### src/rtl/pipe_ctrl_pkg.sv
// Shared encodings for the pipeline hazard/exception controller:
// PC-source select values, exception-entry FSM states and default vectors.
package pipe_ctrl_pkg;

    localparam logic [1:0] PCSEL_SEQ = 2'd0;
    localparam logic [1:0] PCSEL_BR  = 2'd1;
    localparam logic [1:0] PCSEL_JMP = 2'd2;
    localparam logic [1:0] PCSEL_EXC = 2'd3;

    typedef enum logic {
        RUN   = 1'b0,
        ENTRY = 1'b1
    } ctrl_state_e;

    localparam logic [31:0] DEF_ILLOP_VEC = 32'h8000_0004;
    localparam logic [31:0] DEF_XADR_VEC  = 32'h8000_0008;

endpackage

### src/rtl/pipe_hazard_ctrl_irq_sync.sv
// External interrupt front end: 2-flop synchronizer, rising-edge detect on
// the synchronized level, and a pending latch cleared when the interrupt is
// taken. A new edge arriving in the same cycle as the clear keeps it pending.
module irq_sync (
    input  logic clk,
    input  logic reset,
    input  logic irq,
    input  logic take,
    output logic irq_pending
);

    logic sync1_q, sync1_d;
    logic sync2_q, sync2_d;
    logic hist_q, hist_d;
    logic pend_q, pend_d;
    logic rise;

    // Next-state for synchronizer chain, edge history and pending latch.
    always_comb begin
        sync1_d = irq;
        sync2_d = sync1_q;
        hist_d  = sync2_q;
        rise    = sync2_q & ~hist_q;
        pend_d  = rise | (pend_q & ~take);
    end

    // Interrupt state registers; reset discards any pending request.
    always_ff @(posedge clk or posedge reset) begin
        if (reset) begin
            sync1_q <= 1'b0;
            sync2_q <= 1'b0;
            hist_q  <= 1'b0;
            pend_q  <= 1'b0;
        end else begin
            sync1_q <= sync1_d;
            sync2_q <= sync2_d;
            hist_q  <= hist_d;
            pend_q  <= pend_d;
        end
    end

    assign irq_pending = pend_q;

endmodule

### src/rtl/pipe_hazard_ctrl.sv
// Central stall/flush/redirect control for the 5-stage core. One action per
// cycle chosen by fixed priority: taken branch, illegal op, interrupt,
// load-use stall, jump. Exceptions are blocked in user-mode-only fashion
// (kernel PCs never trap) and for one cycle after entry while ID holds a
// bubble.
module pipe_hazard_ctrl
    import pipe_ctrl_pkg::*;
#(
    parameter logic [31:0] ILLOP_VEC = DEF_ILLOP_VEC,
    parameter logic [31:0] XADR_VEC  = DEF_XADR_VEC,
    parameter int          CNT_W     = 16
) (
    input  logic             clk,
    input  logic             reset,
    input  logic [4:0]       id_rs,
    input  logic [4:0]       id_rt,
    input  logic             id_uses_rs,
    input  logic             id_uses_rt,
    input  logic [31:0]      id_pc,
    input  logic             id_jump,
    input  logic             id_illop,
    input  logic             ex_mem_read,
    input  logic [4:0]       ex_rt,
    input  logic             ex_branch_taken,
    input  logic             irq,
    output logic             pc_stall,
    output logic             ifid_stall,
    output logic             ifid_flush,
    output logic             idex_stall,
    output logic             idex_flush,
    output logic             illop,
    output logic             xadr,
    output logic [1:0]       pc_sel,
    output logic [31:0]      exc_vec,
    output logic             epc_we,
    output logic [31:0]      epc,
    output logic [CNT_W-1:0] stall_cnt,
    output logic [CNT_W-1:0] flush_cnt
);

    localparam logic [CNT_W-1:0] CNT_MAX = {CNT_W{1'b1}};
    localparam logic [CNT_W-1:0] CNT_ONE = {{(CNT_W-1){1'b0}}, 1'b1};

    ctrl_state_e      state_q, state_d;
    logic [CNT_W-1:0] stall_cnt_q, stall_cnt_d;
    logic [CNT_W-1:0] flush_cnt_q, flush_cnt_d;
    logic             irq_pending;
    logic             lu;
    logic             elig;

    irq_sync u_irq_sync (
        .clk         (clk),
        .reset       (reset),
        .irq         (irq),
        .take        (xadr),
        .irq_pending (irq_pending)
    );

    // Hazard detection and exception eligibility.
    always_comb begin
        lu   = ex_mem_read && (ex_rt != 5'd0) &&
               ((id_uses_rs && (ex_rt == id_rs)) || (id_uses_rt && (ex_rt == id_rt)));
        elig = (state_q == RUN) && !id_pc[31] && !ex_branch_taken;
    end

    // Priority mux: exactly one front-end action per cycle.
    always_comb begin
        pc_stall   = 1'b0;
        ifid_stall = 1'b0;
        ifid_flush = 1'b0;
        idex_stall = 1'b0;
        idex_flush = 1'b0;
        illop      = 1'b0;
        xadr       = 1'b0;
        pc_sel     = PCSEL_SEQ;
        exc_vec    = 32'd0;
        epc_we     = 1'b0;
        if (ex_branch_taken) begin
            pc_sel     = PCSEL_BR;
            ifid_flush = 1'b1;
            idex_flush = 1'b1;
        end else if (elig && id_illop) begin
            illop      = 1'b1;
            pc_sel     = PCSEL_EXC;
            exc_vec    = ILLOP_VEC;
            ifid_flush = 1'b1;
            epc_we     = 1'b1;
        end else if (elig && irq_pending) begin
            xadr       = 1'b1;
            pc_sel     = PCSEL_EXC;
            exc_vec    = XADR_VEC;
            ifid_flush = 1'b1;
            epc_we     = 1'b1;
        end else if (lu) begin
            pc_stall   = 1'b1;
            ifid_stall = 1'b1;
            idex_stall = 1'b1;
        end else if (id_jump) begin
            pc_sel     = PCSEL_JMP;
            ifid_flush = 1'b1;
        end
    end

    // Exception-entry FSM and saturating event counters, next state.
    always_comb begin
        state_d     = (illop || xadr) ? ENTRY : RUN;
        stall_cnt_d = stall_cnt_q;
        flush_cnt_d = flush_cnt_q;
        if (idex_stall && (stall_cnt_q != CNT_MAX)) begin
            stall_cnt_d = stall_cnt_q + CNT_ONE;
        end
        if (ifid_flush && (flush_cnt_q != CNT_MAX)) begin
            flush_cnt_d = flush_cnt_q + CNT_ONE;
        end
    end

    // FSM state and counter registers.
    always_ff @(posedge clk or posedge reset) begin
        if (reset) begin
            state_q     <= RUN;
            stall_cnt_q <= '0;
            flush_cnt_q <= '0;
        end else begin
            state_q     <= state_d;
            stall_cnt_q <= stall_cnt_d;
            flush_cnt_q <= flush_cnt_d;
        end
    end

    assign epc       = id_pc;
    assign stall_cnt = stall_cnt_q;
    assign flush_cnt = flush_cnt_q;

endmodule

### config.mk
export PLATFORM = ihp-sg13g2
export DESIGN_NAME = pipe_hazard_ctrl
export DESIGN_NICKNAME = d
export VERILOG_FILES = /design/src/rtl/pipe_ctrl_pkg.sv /design/src/rtl/pipe_hazard_ctrl_irq_sync.sv /design/src/rtl/pipe_hazard_ctrl.sv
export SDC_FILE = /design/constraint.sdc
export NUM_CORES = 1
export LEC_CHECK = 0
export BUFFER_PORTS_ARGS = -buffer_cell sg13g2_buf_4
export CAP_MARGIN = 20
export CORE_AREA = 35 35 100 166
export CTS_BUF_LIST = sg13g2_buf_8
export CTS_CLUSTER_SIZE = 4
export DETAILED_ROUTE_END_ITERATION = 16
export DIE_AREA = 0 0 135 201
export GPL_ROUTABILITY_DRIVEN = 0
export GPL_TIMING_DRIVEN = 1
export PLACE_DENSITY = 0.87
export SYNTH_ARGS = -nofsm -noshare
export SYNTH_HDL_FRONTEND = slang
export SYNTH_SLANG_ARGS = --single-unit
### constraint.sdc
create_clock -name clk -period 2.5 [get_ports clk]
set_clock_uncertainty 0.05 [all_clocks]
set_input_delay 0.25 -clock clk [delete_from_list [all_inputs] [get_ports clk]]
set_output_delay 0.25 -clock clk [all_outputs]
set_load 0.005 [all_outputs]
### ihp-sg13g2_excerpts/config.mk
# Excerpt of ihp-sg13g2/config.mk
# The design's config.mk overrides what is set with ?=.
export DONT_USE_CELLS += \
sg13g2_lgcp_1 \
sg13g2_sighold \
sg13g2_slgcp_1 \
sg13g2_dfrbp_2
export CORE_MARGIN ?= 17.5
export PLACE_DENSITY ?= 0.65
export MIN_ROUTING_LAYER    ?= Metal2
export MAX_ROUTING_LAYER    ?= Metal5
### ihp-sg13g2_excerpts/tech.lef
# Excerpt of ihp-sg13g2/lef/sg13g2_tech.lef
LAYER Metal1
  TYPE ROUTING ;
  DIRECTION HORIZONTAL ;
  PITCH 0.42 ;
  WIDTH 0.16 ;
END Metal1
LAYER Metal2
  TYPE ROUTING ;
  DIRECTION VERTICAL ;
  PITCH 0.48 ;
  WIDTH 0.20 ;
END Metal2
LAYER Metal3
  TYPE ROUTING ;
  DIRECTION HORIZONTAL ;
  PITCH 0.42 ;
  WIDTH 0.20 ;
END Metal3
LAYER Metal4
  TYPE ROUTING ;
  DIRECTION VERTICAL ;
  PITCH 0.48 ;
  WIDTH 0.20 ;
END Metal4
LAYER Metal5
  TYPE ROUTING ;
  DIRECTION HORIZONTAL ;
  PITCH 0.42 ;
  WIDTH 0.20 ;
END Metal5
# Excerpt of ihp-sg13g2/lef/sg13g2_stdcell.lef
SITE CoreSite
  CLASS CORE ;
  SIZE 0.48 BY 3.78 ;
END CoreSite
### ihp-sg13g2_excerpts/setRC.tcl
# Excerpt of ihp-sg13g2/setRC.tcl
# Resistance in kohm and capacitance in pF, per um of wire. Final timing uses extracted values instead.
set_layer_rc -layer Metal2 -resistance 2.53519E-03 -capacitance 1.69121E-04
set_layer_rc -layer Metal3 -resistance 1.54329E-03 -capacitance 1.82832E-04
set_layer_rc -layer Metal4 -resistance 6.31424E-04 -capacitance 1.66454E-04
set_layer_rc -layer Metal5 -resistance 6.84051E-04 -capacitance 8.57431E-05
set_wire_rc -signal -resistance 2.07259E-03 -capacitance 1.73072E-04
set_wire_rc -clock -resistance 2.48603E-03 -capacitance 1.44812E-04
### ihp-sg13g2_excerpts/cells.lib
/* Parts of the Liberty data used for synthesis and timing (excerpt, values as in the source). It
   holds, for a selection of cell families, the type with the most total area after synthesis of the
   first run. It also covers part of the worst setup path after layout of the first run. Some of
   that path's arcs have their delay table, with only the index points near the path's slews and
   loads. Where several tables fit an arc's edges, the slowest sets its delay; tables that set no
   delay on this path are left out. Further tables are examples, with their first few index points
   only. Everything else is left out. */
/* ihp-sg13g2/lib/sg13g2_stdcell_typ_1p20V_25C.lib */
library (sg13g2_stdcell_typ_1p20V_25C) {
  delay_model : table_lookup;
  capacitive_load_unit (1,pf);
  leakage_power_unit : "1pW";
  time_unit : "1ns";
  voltage_unit : "1V";
  input_threshold_pct_fall : 50;
  input_threshold_pct_rise : 50;
  nom_temperature : 25;
  nom_voltage : 1.2;
  output_threshold_pct_fall : 50;
  output_threshold_pct_rise : 50;
  slew_lower_threshold_pct_fall : 20;
  slew_lower_threshold_pct_rise : 20;
  slew_upper_threshold_pct_fall : 80;
  slew_upper_threshold_pct_rise : 80;
  operating_conditions (sg13g2_stdcell_typ_1p20V_25C) {
    process : 1;
    temperature : 25;
    voltage : 1.2;
  }
  lu_table_template (TIMING_DELAY_7x7ds1) {
    variable_1 : input_net_transition;
    variable_2 : total_output_net_capacitance;
  }
  power_lut_template (passive_POWER_7x1ds1) {
    variable_1 : input_transition_time;
  }
  cell (sg13g2_a21oi_1) {
    area : 9.072;
    pin (Y) {
      direction : "output";
      function : "!((A1*A2)+B1)";
      timing () {
        related_pin : "A2";
        timing_sense : negative_unate;
        timing_type : combinational;
        cell_fall (TIMING_DELAY_7x7ds1) {
          index_1 ("0.174, 0.3294, 0.6408");
          index_2 ("0.001, 0.0234");
          values ( \
            "0.0914559, 0.207923", \
            "0.117786, 0.261257", \
            "0.153592, 0.344823" \
          );
        }
      }
    }
    pin (A1) {
      direction : "input";
      capacitance : 0.00301392;
    }
    pin (A2) {
      direction : "input";
      capacitance : 0.00304949;
    }
    pin (B1) {
      direction : "input";
      capacitance : 0.00287829;
    }
  }
  cell (sg13g2_a22oi_1) {
    area : 10.8486;
    pin (Y) {
      direction : "output";
      function : "!((A1*A2)+(B1*B2))";
      timing () {
        related_pin : "A1";
        timing_sense : negative_unate;
        timing_type : combinational;
        when : "(A2 * B1)";
        cell_fall (TIMING_DELAY_7x7ds1) {
          index_1 ("0.0966, 0.174, 0.3294");
          index_2 ("0.0234, 0.039, 0.0648");
          values ( \
            "0.181709, 0.246306, 0.351995", \
            "0.219119, 0.286968, 0.394017", \
            "0.278817, 0.357611, 0.473245" \
          );
        }
      }
    }
    pin (A1) {
      direction : "input";
      capacitance : 0.00310361;
    }
    pin (A2) {
      direction : "input";
      capacitance : 0.00309569;
    }
    pin (B1) {
      direction : "input";
      capacitance : 0.00303787;
    }
    pin (B2) {
      direction : "input";
      capacitance : 0.00301539;
    }
  }
  cell (sg13g2_buf_1) {
    area : 7.2576;
    cell_leakage_power : 110.317;
    pin (X) {
      direction : "output";
      function : "A";
    }
    pin (A) {
      direction : "input";
      capacitance : 0.00226339;
    }
  }
  cell (sg13g2_buf_4) {
    area : 14.5152;
    pin (X) {
      direction : "output";
      function : "A";
      timing () {
        related_pin : "A";
        timing_sense : positive_unate;
        timing_type : combinational;
        cell_fall (TIMING_DELAY_7x7ds1) {
          index_1 ("0.0186, 0.0966");
          index_2 ("0.001, 0.0936");
          values ( \
            "0.0624446, 0.126646", \
            "0.0998451, 0.165055" \
          );
        }
      }
    }
    pin (A) {
      direction : "input";
      capacitance : 0.00370215;
    }
  }
  cell (sg13g2_dfrbpq_1) {
    area : 48.9888;
    cell_leakage_power : 510.516;
    pin (Q) {
      direction : "output";
      function : "IQ";
    }
    pin (CLK) {
      direction : "input";
      capacitance : 0.00276968;
      internal_power () {
        rise_power (passive_POWER_7x1ds1) {
          index_1 ("0.0186, 0.0966, 0.174");
          values ( \
            "0.0110468, 0.0106605, 0.0106869" \
          );
        }
      }
    }
    pin (D) {
      direction : "input";
      capacitance : 0.00141962;
    }
    pin (RESET_B) {
      direction : "input";
      capacitance : 0.00508666;
    }
    ff (IQ,IQN) {
      clear : "RESET_B'";
      clocked_on : "CLK";
      next_state : "D";
    }
  }
  cell (sg13g2_nand2_1) {
    area : 7.2576;
    cell_leakage_power : 81.2456;
    pin (Y) {
      direction : "output";
      function : "!(A*B)";
    }
    pin (A) {
      direction : "input";
      capacitance : 0.00288593;
    }
    pin (B) {
      direction : "input";
      capacitance : 0.00297812;
    }
  }
  cell (sg13g2_nor4_1) {
    area : 10.8864;
    pin (Y) {
      direction : "output";
      function : "!(A+B+C+D)";
      timing () {
        related_pin : "A";
        timing_sense : negative_unate;
        timing_type : combinational;
        cell_rise (TIMING_DELAY_7x7ds1) {
          index_1 ("0.0186, 0.0966");
          index_2 ("0.001, 0.0234, 0.039");
          values ( \
            "0.11587, 0.382602, 0.56597", \
            "0.141161, 0.408673, 0.592505" \
          );
        }
      }
    }
    pin (A) {
      direction : "input";
      capacitance : 0.00298675;
    }
    pin (B) {
      direction : "input";
      capacitance : 0.003003;
    }
    pin (C) {
      direction : "input";
      capacitance : 0.00297233;
    }
    pin (D) {
      direction : "input";
      capacitance : 0.00283259;
    }
  }
  cell (sg13g2_o21ai_1) {
    area : 9.072;
    pin (Y) {
      direction : "output";
      function : "!((A1+A2)*B1)";
      timing () {
        related_pin : "A1";
        timing_sense : negative_unate;
        timing_type : combinational;
        cell_rise (TIMING_DELAY_7x7ds1) {
          index_1 ("0.0966, 0.174, 0.3294");
          index_2 ("0.001, 0.0234");
          values ( \
            "0.0953483, 0.256032", \
            "0.113884, 0.283765", \
            "0.14018, 0.334521" \
          );
        }
      }
    }
    pin (A1) {
      direction : "input";
      capacitance : 0.00337155;
    }
    pin (A2) {
      direction : "input";
      capacitance : 0.0033406;
    }
    pin (B1) {
      direction : "input";
      capacitance : 0.00320963;
    }
  }
  cell (sg13g2_xor2_1) {
    area : 14.5152;
    cell_leakage_power : 184.817;
    pin (X) {
      direction : "output";
      function : "(A^B)";
      timing () {
        related_pin : "A";
        timing_sense : positive_unate;
        timing_type : combinational;
        when : "!B";
        cell_fall (TIMING_DELAY_7x7ds1) {
          index_1 ("0.0186, 0.0966");
          index_2 ("0.001, 0.0234");
          values ( \
            "0.0876569, 0.14919", \
            "0.116582, 0.179129" \
          );
        }
      }
    }
    pin (A) {
      direction : "input";
      capacitance : 0.00574527;
    }
    pin (B) {
      direction : "input";
      capacitance : 0.00513561;
    }
  }
}
# Yosys cells after proc, flatten, opt, wreduce, memory -nomap -nowiden
# Cells that the tools add are included.
# word_totals
register_bits,37
inputBits,56
out_inout_bits,106
wordCells,60
# classes
n_addsub,2
eq_ne,4
muxes,26
bitwise,6
reduce_logical,15
# ops
cell,count
32-bit two-way mux,3
"16-bit by 1-bit adder with 16-bit output, second input constant",2
"16-bit inequality test, second input constant",2
1-bit two-way mux,18
5-bit equality test,2
1-bit logical AND,10
2-bit two-way mux,5
5-bit nonzero test,1
1-bit NOT,3
1-bit AND,2
1-bit zero test,2
1-bit logical OR,2
1-bit OR,1

# Longest topological paths before layout
# Gate-level depths: netlist of the first run.
# depth
depth_word,10
mapped_depth,8
ltp_nobuf,7

# Hierarchy
# A second synthesis of the first run with hierarchy kept.
# unflattened
hier_cells,244
area_unflattened_um2,3953.5
# modules_own_cells
module,instances,cells_each,area_per_inst_um2,seq_area_each_um2
pipe_hazard_ctrl,1,236,3728.6,1616.6
irq_sync,1,8,225.0,196.0

# Worst setup path after synthesis of the first run
# OpenSTA, ideal clock, no wires.
# synth_timing
kind,input port to flip-flop
start,in id_illop
end,reg stall_cnt_q[12] (netlist: stall_cnt[12])
setup_ps,123
arrival_ps,1231
required_time_ps,2327
setup_slack_ps,1096
stages,7
path_buffers,0
cell_sequence,or2_1 a21oi_1 inv_1 or2_2 nor4_2 nand4_1 xnor2_1
# synth_via
elab_chain_len,4
# synth_rtl
item,line_no,rtl
"start, declared",pipe_hazard_ctrl.sv:21,"input logic id_illop,"
1-bit logical AND,pipe_hazard_ctrl.sv:82,end else if (elig && id_illop) begin
1-bit two-way mux,pipe_hazard_ctrl.sv:82,
1-bit two-way mux,pipe_hazard_ctrl.sv:78,if (ex_branch_taken) begin
1-bit logical AND,pipe_hazard_ctrl.sv:109,if (idex_stall && (stall_cnt_q != CNT_MAX)) begin
"end signal, assigned",pipe_hazard_ctrl.sv:125,stall_cnt_q <= stall_cnt_d;
"end, declared",pipe_hazard_ctrl.sv:45,"logic [CNT_W-1:0] stall_cnt_q, stall_cnt_d;"
# Every way passes these cells.
# A chain may end at the register's enable or synchronous reset.

# Final worst setup path of the first run
# layout_timing
start,in ex_rt[2]
end,out pc_sel[1]
# layout_via
elab_chain_len,8
elab_cells_between_ends,12
classes_between,eq/ne (2); mux (4); reduce/logical (6)
# layout_rtl
item,line_no,rtl
"start, declared",pipe_hazard_ctrl.sv:23,"input logic [4:0] ex_rt,"
5-bit equality test,pipe_hazard_ctrl.sv:62,((id_uses_rs && (ex_rt == id_rs)) || (id_uses_rt && (ex_rt == id_rt)));
1-bit logical AND,pipe_hazard_ctrl.sv:62,
1-bit logical OR,pipe_hazard_ctrl.sv:62,
1-bit logical AND (*),pipe_hazard_ctrl.sv:61,lu = ex_mem_read && (ex_rt != 5'd0) &&
2-bit two-way mux (*),pipe_hazard_ctrl.sv:94,end else if (lu) begin
2-bit two-way mux (*),pipe_hazard_ctrl.sv:88,end else if (elig && irq_pending) begin
2-bit two-way mux (*),pipe_hazard_ctrl.sv:82,
2-bit two-way mux (*),pipe_hazard_ctrl.sv:78,
"end, declared",pipe_hazard_ctrl.sv:33,"output logic [1:0] pc_sel,"
# Every way passes the cells marked *; elsewhere a longest branch is shown, timed or not.

# Use of the excerpt's cells after synthesis of the first run
# synth_cells_by_type
cell,count,total_area_um2
dfrbpq_1,37,1812.6
buf_1,67,486.3
xor2_1,20,290.3
nand2_1,17,123.4
a21oi_1,6,54.4
nor4_1,4,43.5
o21ai_1,3,27.2
a22oi_1,2,21.7
types not in the excerpt (21),100,1001.5
all cells,256,3861.0

# Slew, load and delay along the final worst setup path of the first run
# Extracted parasitics: loads include the wires, and delays are computed at the effective capacitance, not at the whole load.
# layout_path_start
kind,input port to output port
port_arrival_ns,0.2500
# layout_arcs
cell,pins,edge_in_out,input_wire_delay_ns,in_slew_ns,fanout,output_load_pF,cell_delay_ns
buf_4,A -> X,fall -> fall,0.0001,0.0002,3,0.0176,0.0650
xor2_1,A -> X,fall -> fall,0.0001,0.0270,1,0.0037,0.0981
nor4_1,A -> Y,fall -> rise,0.0000,0.0429,1,0.0062,0.1861
a22oi_1,A1 -> Y,rise -> fall,0.0001,0.1617,7,0.0332,0.2548
o21ai_1,A1 -> Y,fall -> rise,0.0004,0.2189,4,0.0224,0.2900
a21oi_1,A2 -> Y,rise -> fall,0.0005,0.2598,1,0.0041,0.1240
buf_4,A -> X,fall -> fall,0.0000,0.0722,1,0.0159,0.0985
# layout_capture
arrival_ns,1.3681
required_time_ns,2.2000
setup_slack_ns,0.8319

==> results of run 1 <==
metal layers:
layer	share of wire, %	routed length, um
Metal3	43	4020
Metal4	1.4	133
Metal2	56	5280
Metal5	0	0
stage by stage:
step	instance area [sq um]	hold WS [ns]	power, mW	util, %
global route	4850	0.104	1.85	60.0
floorplan	4060	0.134	1.16	-
global placement	4620	0.135	1.35	57.1
finish	4850	0.120	1.77	60.0
CTS	4850	0.112	1.79	60.0
detailed placement	4620	0.136	1.36	57.1
final cells by class:
class	instances	area (sq um)	area share (%)
multi-input cells	129	1430	29.5
repair buffers	76	1060	21.9
flip-flops and latches	37	1810	37.4
clock buffers	9	212	4.38
inverters	20	109	2.25
tie cells	29	210	4.34
clock inverters	3	16.3	0.337
worst max-delay path, delay by kind of cell:
family | cells | cell delay (ns)
buf+inv | 2 | 0.17
compound gates | 3 | 0.66
xor+xnor | 1 | 0.10
simple gates | 1 | 0.19
synth_stat cells, drive strengths merged:
library cell / n / area (sq um)
buf: 69 / 504
dfrbpq: 37 / 1810
inv: 20 / 109
xor2: 20 / 290
nand2: 17 / 123
xnor2: 17 / 247
nor2: 16 / 116
nor3: 9 / 81.6
and2: 8 / 72.6
a21oi: 6 / 54.4
nand4: 6 / 65.3
nor4: 6 / 87.1
a21o: 3 / 38.1
and4: 3 / 45.4
o21ai: 3 / 27.2
a221oi: 2 / 29.0
a22oi: 2 / 21.7
mux2: 2 / 36.3
nand2b: 2 / 18.1
nor2b: 2 / 18.1
or2: 2 / 20.0
or3: 2 / 27.2
nand3: 1 / 9.07
tielo: 1 / 7.26
registers in the layout, indices dropped and copies added, names as in the netlist:
signal and count:
flush_cnt 16, stall_cnt 16, state_q 1, u_irq_sync.hist_d 1, u_irq_sync.hist_q 1, u_irq_sync.irq_pending 1
u_irq_sync.sync1_q 1
power groups by stage:
stage               clock network, mW  registers, mW  logic, mW
floorplan                           0           1.00      0.158
global placement                    0           1.01      0.340
detailed placement                  0           1.02      0.343
CTS                             0.426           1.01      0.349
global route                    0.447           1.02      0.378
finish                          0.420           1.01      0.339
logic make-up after synthesis:
kind of cell           count (synthesis)  share of synthesized area, %
AO/OA/AOI/OAI                         16                          4.42
XOR/XNOR                              37                          13.9
buffers and inverters                 89                          15.9
flip-flops                            37                          46.9
multiplexers                           2                         0.940
other                                  1                         0.188
AND/OR/NAND/NOR                       74                          17.7
path summary, 6_finish.rpt:
| kind | slack, ns | to | cells past startpoint |
|---|---|---|---|
| max in group asynchronous | 1.51 | stall_cnt[12] | 4 |
| max | 0.83 | pc_sel[1] | 7 |
| min | 0.12 | u_irq_sync.sync1_q | 1 |
| min in group asynchronous | 0.37 | state_q | 2 |
| max reg2reg | 0.84 | flush_cnt[10] | 6 |
| min reg2reg | 0.14 | u_irq_sync.hist_d | 0 |
==> impl_metrics.py, run 1 <==
metrics = {
    "run_status": {
        "status": "finished clean",
    },
    "global_route": {
        "grtUsagemetal4_pct": 0.152,
        "grt_pass1_wl_um": 13400,
        "grtUsagemetal3_pct": 7.18,
        "antenna_found_initial": 0,
        "grt_use_total_pct": 4.82,
        "first_global_vias": 1703,
        "overflow": 0,
        "grt_max_degree": 9,
        "busiest_layer": "Metal2",
        "gr-usage-metal2_pct": 12.5,
    },
    "routing": {
        "vias_per_cell": 5.30,
        "vias": 1606,
        "drc": 0,
        "drt_pass1_iterations": 4,
        "avgRoutedWirePerCell_um": 31.1,
        "wl_um": 9440,
        "drtAntennaViolNets": 0,
        "drt-initial-drc-count": 61,
    },
    "setup_path": {
        "cp_max_fo": 7,
        "cp-startpoint": "ex_rt[2]",
        "endpoint_kind": "output pin",
        "slowest_delay_ns": 0.29,
        "r2r-start": "flush_cnt[6]",
        "crit_type": "in2out",
        "cp_data_arrival_time_ns": 1.37,
        "crit_top_cell": "buf_4",
        "startpoint_type": "input port",
        "cp.required_ns": 2.20,
        "crit_chain": "buf_4 -> xor2_1 -> nor4_1 -> a22oi_1 -> o21ai_1 -> a21oi_1 -> buf_4",
        "cp_slowest_cell": "o21ai_1",
    },
    "logic_synthesis": {
        "synth_cells": 256,
        "ys_types": 29,
        "syn_area_sq_mm": 0.00386,
        "seq_area_frac_synth_pct": 46.9,
        "yosys_warnings": 1,
        "synth_seq_cells": 37,
        "synth.avg_cell_area_sq_um": 15.1,
    },
    "run": {
        "cap_violations": 0,
    },
    "clock_network": {
        "h-tree-depth": 3,
        "cts_tree": "done",
        "clk_pin_slew_worst_paths_ns": 0.03,
        "cts_max_path_buffers": 2,
        "cts_sinks": 37,
        "ctsResizeCount": 0,
        "postCtsSetupRepairBufs": 0,
        "numCtsBuffers": 9,
        "clockRootBuffer": "buf_8",
        "clk_latency_ns": 0.17,
        "hold_buffers": 0,
    },
    "sta": {
        "fin_tns_setup_ns": 0,
        "fin_crit_ns": 1.67,
        "hold_violations": 0,
        "finalCritPeriodShare_pct": 66.7,
        "setup_violations": 0,
        "slew_headroom_pct": 83.8,
        "fmax_mhz": 599,
        "rsz0062_at_grt": "no",
        "setup_ws_ns": 0.832,
        "worst_slew_pin_slew_ns": 0.405,
        "slew_viol_final": 0,
        "drv_fanout": 0,
    },
    "power": {
        "pwr-share-comb_pct": 19.2,
        "pwr_density_cell_mw_per_mm2": 365,
        "p_seq_share_pct": 57.1,
        "switching_power_mw": 0.369,
        "p_sw_share_pct": 20.9,
        "p_clk_share_pct": 23.7,
        "p_int_mw": 1.40,
        "p_leak_nw": 233,
        "peakVddDrop_uv": 3560,
    },
    "floorplanning": {
        "fp.dieW_um": 135,
        "core.rowCount": 33,
        "start_util_pct": 47.8,
        "core_sq_mm": 0.00808,
        "die-area_sq_mm": 0.0271,
        "tap-cell-count": 0,
        "io_pins": 162,
        "die_h_um": 201,
    },
    "cells_and_area": {
        "fin_nets": 358,
        "drive_gt1_share_pct": 27.7,
        "fillers": 442,
        "layout_commonest_cell": "buf_4",
        "finalNonFillerCells": 303,
        "syn2layout_area_growth_pct": 25.6,
        "antenna_cells": 0,
        "final_cell_mix": "70 x buf_4, 37 x dfrbpq_1, 29 x tielo",
    },
    "hold_path": {
        "hold_class": "in2reg",
        "hp-start": "irq",
    },
    "placement": {
        "io_buffer_count": 70,
        "placed_cells": 291,
        "hpwlAfterDp_um": 8320,
        "dpl_worst_slack_ns": 0.810,
    },
}
Note: power is estimated with default switching activity, not from simulation.
==> run 2, diff against run 1 <==
- CORE_AREA: 35 35 100 166 -> 35 35 106 178
- DIE_AREA: 0 0 135 201 -> 0 0 141 213
- PLACE_DENSITY: 0.87 -> 0.77
- clock period: 2.5 -> 1.35 ns (I/O delays scaled with it)
==> run 2 against run 1 <==
Net effect:
- the run now ends with setup timing unresolved
- clock power grew 92%
- sequential share of layout area shrank 3.8 points
- clock-buffer cell count is the same
- utilization shrank 4.9 points
- critical path type is now reg2reg
- largest cell class unchanged
==> impl_metrics.py, run 2 (same netlist as run 1, synthesis figures left out) <==
metrics = {
    "power": {
        "p_sw_share_pct": 21.3,
        "p_clk_share_pct": 23.6,
        "p_seq_share_pct": 53.2,
        "peakVddDrop_uv": 6320,
        "switching_power_mw": 0.730,
        "pwr-share-comb_pct": 23.2,
        "p_int_mw": 2.70,
        "p_leak_nw": 314,
        "pwr_density_cell_mw_per_mm2": 631,
    },
    "routing": {
        "wl_metal2_um": 5170,
        "wl_metal4_um": 212,
        "drt_pass1_iterations": 4,
        "wl_um": 10400,
        "drtAntennaViolNets": 0,
        "avgRoutedWirePerCell_um": 29.4,
        "drc": 0,
        "dr_wl_metal3_um": 5070,
        "vias_per_cell": 5.17,
        "vias": 1841,
        "drt-initial-drc-count": 77,
        "highest_layer": "Metal4",
    },
    "setup_path": {
        "cp_data_arrival_time_ns": 1.35,
        "endpoint_kind": "register",
        "startpoint_type": "register",
        "cp.required_ns": 1.35,
        "crit_type": "reg2reg",
        "cp_max_fo": 6,
    },
    "cells_and_area": {
        "drive_gt1_share_pct": 31.7,
        "finalNonFillerCells": 356,
        "antenna_cells": 0,
        "fin_nets": 407,
        "final_cell_mix": "70 x buf_4, 43 x buf_1, 31 x dfrbpq_1",
        "layout_commonest_cell": "buf_4",
        "syn2layout_area_growth_pct": 40.6,
    },
    "floorplanning": {
        "fp.dieW_um": 141,
        "start_util_pct": 39.1,
        "core.rowCount": 37,
        "core_sq_mm": 0.00987,
        "tap-cell-count": 0,
        "die-area_sq_mm": 0.0300,
        "io_pins": 162,
        "die_h_um": 213,
    },
    "sta": {
        "drv_fanout": 0,
        "finalCritPeriodShare_pct": 101,
        "worst_slew_pin_slew_ns": 0.231,
        "rsz0062_at_grt": "yes",
        "slew_headroom_pct": 90.8,
        "fmax_mhz": 736,
        "setup_violations": 2,
        "hold_violations": 0,
        "hold-worst-slack_ns": 0.145,
        "fin_crit_ns": 1.36,
        "slew_viol_final": 0,
        "setup_ws_ns": -0.00824,
    },
    "global_route": {
        "grt_use_total_pct": 4.71,
        "grt_max_degree": 9,
        "overflow": 0,
        "first_global_vias": 1875,
        "grt_pass1_wl_um": 14400,
        "antenna_found_initial": 0,
    },
    "clock_network": {
        "clockRootBuffer": "buf_8",
        "cts_tree": "done",
        "cts_max_path_buffers": 2,
        "numCtsBuffers": 9,
        "clk_latency_ns": 0.17,
        "h-tree-depth": 3,
        "clk_pin_slew_worst_paths_ns": 0.03,
        "cts_sinks": 37,
    },
    "placement": {
        "io_buffer_count": 70,
        "placed_cells": 329,
        "hpwlAfterDp_um": 8800,
    },
    "run_status": {
        "status": "finished, violations left",
        "failed_checks": "setup timing",
    },
    "run": {
        "cap_violations": 0,
    },
    "hold_path": {
        "hold_class": "reg2reg",
    },
}
-- run 2: changes by cell type in the layout (fill, tap and decap cells not counted), moves of 2 or more --
cell,change
buf_1,+37
buf_2,+5
buf_8,+6
dfrbpq_1,-6
dfrbpq_2,+6
inv_1,+3
nor2_1,-2
nor2_2,+2
nor3_1,-4
nor3_2,+4
nor4_1,-3
nor4_2,+3
-- run 2: path summary, 6_finish.rpt --
check | startpoint | end | slack (ns) | cells past startpoint
max | flush_cnt[2] | flush_cnt[6] | -0.008 | 8
min | u_irq_sync.sync1_q | u_irq_sync.hist_d | 0.14 | 0
max reg2reg | flush_cnt[2] | flush_cnt[6] | -0.008 | 8
min reg2reg | u_irq_sync.sync1_q | u_irq_sync.hist_d | 0.14 | 0
max in group asynchronous | reset | flush_cnt[11] | 0.66 | 4
min in group asynchronous | reset | u_irq_sync.sync1_q | 0.20 | 2
-- run 2: per-stage QoR --
step           area (sq um)  power, mW  util [%]  setup WS (ns)  setup TNS [ns]
2_1_floorplan          4080       2.17         -        -0.0359          -0.107
3_3_place_gp           4950       2.60      50.2        -0.0328          -0.152
3_5_place_dp           4950       2.63      50.2        -0.0921          -0.578
4_1_cts                5260       3.44      53.3        0.00466               0
5_1_grt                5430       3.59      55.0         -0.142           -1.33
6_report               5430       3.43      55.0       -0.00824        -0.00930
-- run 2: critical path: stages, from the launching register on --
cell and delay, ns:
dfrbpq_1 0.18, nand4_1 0.14, buf_2 0.13, nor4_2 0.17, a21oi_1 0.11, a221oi_1 0.15, buf_2 0.14, nor2_1 0.06
xor2_1 0.10
-- run 2: layout make-up --
cell class	instances	area (sq um)
clock buffers	9	212
inverters	20	111
flip-flops and latches	37	1820
clock inverters	7	38.1
multi-input cells	129	1500
tie cells	29	210
repair buffers	125	1530
fillers	566	4440
-- run 2: what timing repair did --
item / 4_1_cts / 5_1_grt
gates resized for setup: 4 / 14
pin swaps: 2 / 11
setup endpoints to repair: 13 / 32
hold buffers: 1 / 0
hold endpoints to repair: 1 / 0
setup buffers: 3 / 7
-- run 2: layer usage --
| layer | vias up | GRT usage, % |
|---|---|---|
| Metal3 | 52 | 7.99 |
| Metal4 | 0 | 0.209 |
| Metal5 | - | 0 |
| Metal2 | 825 | 10.9 |
| Metal1 | 964 | - |
-- run 2: power groups by stage --
stage	logic, mW	clock network (mW)	registers (mW)
detailed placement	0.788	0	1.84
floorplan	0.293	0	1.87
finish	0.795	0.807	1.82
global placement	0.766	0	1.83
CTS	0.796	0.822	1.83
global route	0.886	0.868	1.84
